[src/rtl/mem_req_arbiter.sv]
// Arbitrates the icache (client 0) and dcache (client 1) onto one tagged memory bus and
// routes returning load data to whichever client owns the tag.
module mem_req_arbiter #(
    parameter int unsigned XLEN         = 32,
    parameter int unsigned NUM_TAGS     = 16,
    parameter int unsigned STARVE_LIMIT = 4
) (
    input  logic            clock,
    input  logic            reset,
    input  logic            c0_req_valid,
    input  logic [XLEN-1:0] c0_req_addr,
    output logic            c0_req_ready,
    input  logic            c1_req_valid,
    input  logic [1:0]      c1_req_cmd,
    input  logic [XLEN-1:0] c1_req_addr,
    input  logic [63:0]     c1_req_data,
    output logic            c1_req_ready,
    output logic [3:0]      c0_issue_tag,
    output logic            c0_issue_valid,
    output logic [3:0]      c1_issue_tag,
    output logic            c1_issue_valid,
    output logic            c0_rsp_valid,
    output logic [3:0]      c0_rsp_tag,
    output logic [63:0]     c0_rsp_data,
    output logic            c1_rsp_valid,
    output logic [3:0]      c1_rsp_tag,
    output logic [63:0]     c1_rsp_data,
    output logic [1:0]      proc2mem_command,
    output logic [XLEN-1:0] proc2mem_addr,
    output logic [63:0]     proc2mem_data,
    input  logic [3:0]      mem2proc_response,
    input  logic [63:0]     mem2proc_data,
    input  logic [3:0]      mem2proc_tag,
    output logic            spurious_tag
);

    localparam logic [1:0] BUS_NONE = 2'd0;
    localparam logic [1:0] BUS_LOAD = 2'd1;
    localparam int unsigned CntW = $clog2(STARVE_LIMIT + 1);

    typedef enum logic {StIdle, StHold} state_e;

    state_e              state_q;
    logic [1:0]          hold_cmd_q;
    logic [XLEN-1:0]     hold_addr_q;
    logic [63:0]         hold_data_q;
    logic                hold_owner_q;
    logic [CntW-1:0]     starve_cnt_q;
    logic [NUM_TAGS-1:0] tbl_valid_q;
    logic [NUM_TAGS-1:0] tbl_owner_q;
    logic                spurious_q;

    logic accept, can_latch, c0_wins, c1_wins, grant0, grant1;
    logic tag_seen, rsp_hit, rsp_owner;

    always_comb begin
        accept    = (state_q == StHold) && (mem2proc_response != 4'd0);
        can_latch = (state_q == StIdle) || accept;
        // Client 1 has priority unless client 0 has been passed over too many times.
        c0_wins   = c0_req_valid && (!c1_req_valid || (starve_cnt_q >= CntW'(STARVE_LIMIT)));
        c1_wins   = c1_req_valid && !c0_wins;
        grant0    = can_latch && c0_wins;
        grant1    = can_latch && c1_wins;
        tag_seen  = (mem2proc_tag != 4'd0);
        rsp_hit   = tag_seen && tbl_valid_q[mem2proc_tag];
        rsp_owner = tbl_owner_q[mem2proc_tag];
    end

    assign c0_req_ready     = grant0;
    assign c1_req_ready     = grant1;
    assign c0_issue_valid   = accept && !hold_owner_q;
    assign c1_issue_valid   = accept && hold_owner_q;
    assign c0_issue_tag     = c0_issue_valid ? mem2proc_response : 4'd0;
    assign c1_issue_tag     = c1_issue_valid ? mem2proc_response : 4'd0;
    assign c0_rsp_valid     = rsp_hit && !rsp_owner;
    assign c1_rsp_valid     = rsp_hit && rsp_owner;
    assign c0_rsp_tag       = c0_rsp_valid ? mem2proc_tag : 4'd0;
    assign c1_rsp_tag       = c1_rsp_valid ? mem2proc_tag : 4'd0;
    assign c0_rsp_data      = c0_rsp_valid ? mem2proc_data : 64'd0;
    assign c1_rsp_data      = c1_rsp_valid ? mem2proc_data : 64'd0;
    assign proc2mem_command = (state_q == StHold) ? hold_cmd_q : BUS_NONE;
    assign proc2mem_addr    = (state_q == StHold) ? hold_addr_q : '0;
    assign proc2mem_data    = (state_q == StHold) ? hold_data_q : 64'd0;
    assign spurious_tag     = spurious_q;

    always_ff @(posedge clock or negedge reset) begin
        if (!reset) begin
            state_q      <= StIdle;
            hold_cmd_q   <= BUS_NONE;
            hold_addr_q  <= '0;
            hold_data_q  <= 64'd0;
            hold_owner_q <= 1'b0;
            starve_cnt_q <= '0;
            tbl_valid_q  <= '0;
            tbl_owner_q  <= '0;
            spurious_q   <= 1'b0;
        end else begin
            if (grant0) begin
                state_q      <= StHold;
                hold_cmd_q   <= BUS_LOAD;
                hold_addr_q  <= c0_req_addr;
                hold_data_q  <= 64'd0;
                hold_owner_q <= 1'b0;
            end else if (grant1) begin
                state_q      <= StHold;
                hold_cmd_q   <= c1_req_cmd;
                hold_addr_q  <= c1_req_addr;
                hold_data_q  <= c1_req_data;
                hold_owner_q <= 1'b1;
            end else if (accept) begin
                state_q <= StIdle;
            end

            if (grant0) begin
                starve_cnt_q <= '0;
            end else if (grant1 && c0_req_valid && (starve_cnt_q < CntW'(STARVE_LIMIT))) begin
                starve_cnt_q <= starve_cnt_q + 1'b1;
            end

            // Clear first so a same-cycle reissue of the returning tag overrides it.
            if (rsp_hit) begin
                tbl_valid_q[mem2proc_tag] <= 1'b0;
            end
            if (accept && (hold_cmd_q == BUS_LOAD)) begin
                tbl_valid_q[mem2proc_response] <= 1'b1;
                tbl_owner_q[mem2proc_response] <= hold_owner_q;
            end

            if (tag_seen && !tbl_valid_q[mem2proc_tag]) begin
                spurious_q <= 1'b1;
            end
        end
    end

endmodule
[config.mk]
export PLATFORM = ihp-sg13g2
export DESIGN_NAME = mem_req_arbiter
export DESIGN_NICKNAME = d
export VERILOG_FILES = /design/src/rtl/mem_req_arbiter.sv
export SDC_FILE = /design/constraint.sdc
export NUM_CORES = 1
export LEC_CHECK = 0
export ABC_AREA = 1
export BUFFER_PORTS_ARGS = -buffer_cell sg13g2_buf_2
export CORE_ASPECT_RATIO = 0.9
export CORE_UTILIZATION = 43
export CTS_CLUSTER_DIAMETER = 150
export CTS_CLUSTER_SIZE = 6
export DETAILED_ROUTE_END_ITERATION = 6
export PLACE_DENSITY = 0.78
export SYNTH_ARGS = -nofsm -noshare
export SYNTH_HDL_FRONTEND = slang
export SYNTH_SLANG_ARGS = --single-unit
[constraint.sdc]
create_clock -name clock -period 1.2 [get_ports clock]
set_clock_uncertainty 0.1 [all_clocks]
set_input_delay 0.18 -clock clock [delete_from_list [all_inputs] [get_ports clock]]
set_output_delay 0.18 -clock clock [all_outputs]
set_load 0.01 [all_outputs]
==> results.ini <==
[critical_path]
startpoint=tbl_owner_q[4]$_DFFE_PN0P_
cpMaxStageDelayCell=dfrbpq_1
cp_slowest_stage_delay_ns=0.21
arrival_ns=1.58
crit_cells=13
cp-start-kind=flip-flop
worstSetupEndpoint=c0_rsp_data[30]
rr_endpoint=tbl_owner_q[12]$_DFFE_PN0P_
cp_top_family=simple AND/OR/NAND/NOR gates
r2r_slack_ns=-0.37
endpoint_kind=output pin
worstPathRequired_ns=0.92
worst-path-max-fanout=8
crit_top_cell=nand2_2
r2r_cells=10
crit_type=reg2out
crit_chain=inv_1 -> nor3_1 -> nor2_1 -> nand2_1 -> nand2_2 -> nand2_2 -> nor2_2 -> nand2_2 -> buf_8 -> buf_16 -> buf_16 -> nor2b_2 -> buf_2
r2r_start=state_q$_DFFE_PN0P_
path_buf_inv=5

[timing]
finalCritPeriodShare_pct=155
setup_viol=380
max-slew-margin-rel_pct=86.7
hold_viol=0
max_freq_ghz=0.537
setup_slack_ns=-0.663
period_needed_ns=1.86
finalMaxSlewViolations=0
worst_pin_slew_ns=0.335
rsz0062_at_grt=yes
drv_fanout=1

[final_layout]
drive_gt1_share_pct=53.4
n_fill_cell=590
syn_to_final_growth_pct=107
diodes=0
layout.nets=2152
utilization_pct=90.5

[cts]
clkTransAtPathRegs_ns=0.03
cts_buffer_depth=3
cts.htree.levels=5
cts_tree=done
cts.root.buffer_cell=buf_8
cts_sinks=134
clkLatencyLatePin_ns=0.38
cts_buffers=49

[logic_synthesis]
yosys.area_share.simple_pct=34.2
syn_nets=1303
synth_top_cell_by_area=dfrbpq_1
synth_comb_area_leader=simple AND/OR/NAND/NOR gates
synthCells=1097
avgSynthCellArea_sq_um=13.0
synth_seq_area_share_pct=45.9
ys_ff_latch=134
synth_area_leaders=dfrbpq_1, nand2_1, nor2b_1
ys.flop_type=dfrbpq_1
synth_area_sq_um=14300
synth_compound_area_share_pct=6.29
synthMuxAreaShare_pct=0
synth_top_area_share_pct=45.9
ys_warn_count=1
synthXorXnorAreaFrac_pct=0
synth.distinct_cells=21
synth.top_cells.by_count=nand2_1, inv_1, nor2b_1
yosysMostFrequentCell=nand2_1

[grt]
grt.total_usage_pct=18.1
grt_max_degree=17
antenna_found_initial=0
grt_first_pass_wirelength_um=94200
overflow=0
grt_pass1_vias=11400

[floorplan]
die_w_um=227
core-area_sq_um=32700
core.rowCount=45
tap_cells=0
start_util_pct=43.8
die_area_sq_um=47300
ios=455
die_y_um=208

[routing]
vias=13200
first_pass_iters=5
wl_metal3_um=30800
wire_per_inst_um=43.8
wl_metal2_um=37900
ant_nets=0
vias_per_cell=6.76
post-route-drc-count=0
wl_um=85500
wl_metal4_um=16000
drt_iter0_drc=1729

[power]
p_per_area_nw_per_um2=646
p_total_uw=19100
p_leak_uw=0.700
worst_ir_drop_vdd_mv=18.4

[placement]
dp_hpwl_um=41000
pre_cts_slack_ns=-0.542
portBuffers=454
gp_congestion=0.620

[outcome]
violations=fanout limit, setup timing
outcome=complete, but fails checks

[worst_hold_path]
hold_path_class=in2reg

[run]
cap_violations=0

## worst register-to-register path, stage delays in order, from the launching register on
cell and delay (ns):
dfrbpq_2 0.23, buf_8 0.10, buf_8 0.07, buf_16 0.06, nand2_2 0.07, nor2_2 0.09, inv_2 0.06, nor2_2 0.11
buf_2 0.12, nand3_1 0.20, o21ai_1 0.20
## logic make-up after synthesis
group           after synthesis
simple gates                605
buf+inv                     259
flops                       134
compound gates               99
## metrics by stage
step	std cells	setup TNS, ns	hold slack (ns)	instance area (sq um)
floorplan	1097	-7.89	0.168	14800
global placement	1701	-57.96	0.178	20200
detailed placement	1704	-63.15	0.187	20200
CTS	1922	-87.66	0.0273	26400
global route	1950	-159.64	0.0741	29600
finish	1950	-136.20	0.0819	29600
## power breakdown
part	total [uW]	internal [uW]	switching, uW
sequential	7280	6860	416
clock	6000	3970	2030
combinational	5820	3180	2640
## per-layer routing
| metal | track usage [%] | share of wire, % |
|---|---|---|
| Metal2 | 45.5 | 44 |
| Metal3 | 24.8 | 36 |
| Metal4 | 4.83 | 19 |
| Metal5 | 0 | 0.89 |
## sequential cells by signal, indices dropped and copies added (netlist names)
signal,count
hold_cmd_q,2
starve_cnt_q,3
spurious_tag,1
tbl_owner_q,15
hold_addr_q,32
tbl_valid_q,15
hold_data_q,64
hold_owner_q,1
state_q,1
## timing repair
item	4_1_cts	5_1_grt
resized for setup	262	393
pin swaps	27	38
hold buffers	133	0
endpoints found under the setup margin	354	378
endpoints found under the hold margin	101	0
setup buffers	30	41
## how the worst min path moves through the flow
stage / end / cells after the start / slack, ns / startpoint
3_3_place_gp: spurious_tag$_DFFE_PN0P_ / 1 / 0.18 / spurious_tag$_DFFE_PN0P_
2_1_floorplan: tbl_owner_q[2]$_DFFE_PN0P_ / 2 / 0.17 / tbl_owner_q[2]$_DFFE_PN0P_
4_1_cts: tbl_valid_q[14]$_DFF_PN0_ / 4 / 0.03 / mem2proc_response[3]
3_5_place_dp: spurious_tag$_DFFE_PN0P_ / 1 / 0.19 / spurious_tag$_DFFE_PN0P_
6_report: tbl_owner_q[13]$_DFFE_PN0P_ / 4 / 0.08 / mem2proc_response[3]
5_1_grt: tbl_owner_q[13]$_DFFE_PN0P_ / 4 / 0.07 / mem2proc_response[3]
## placed cells by master (no fill, tap or decap)
cell	instances
buf_2	383
nand2_1	181
buf_8	168
dlygate4sd3_1	133
nand2_2	127
dfrbpq_1	125
buf_1	118
nor2b_2	113
inv_2	99
nand3_1	99
o21ai_1	97
inv_1	94
buf_16	91
nor2b_1	33
nor2_2	23
nor2_1	18
buf_4	18
dfrbpq_2	9
inv_8	5
nand4_1	4
nor3_2	3
inv_4	2
nor3_1	2
and2_1	1
inv_16	1
a22oi_1	1
nand2b_1	1
a21oi_1	1
## area by class of cell
cell class	count	area (sq um)	share of cell area, %
clock buffer	49	1500	5.09
clock inverter	6	32.7	0.111
inverter	195	1340	4.55
multi-input combinational	704	6740	22.8
sequential	134	6580	22.3
timing repair buffer	862	13400	45.2
Power figures use the tool's default switching activity.
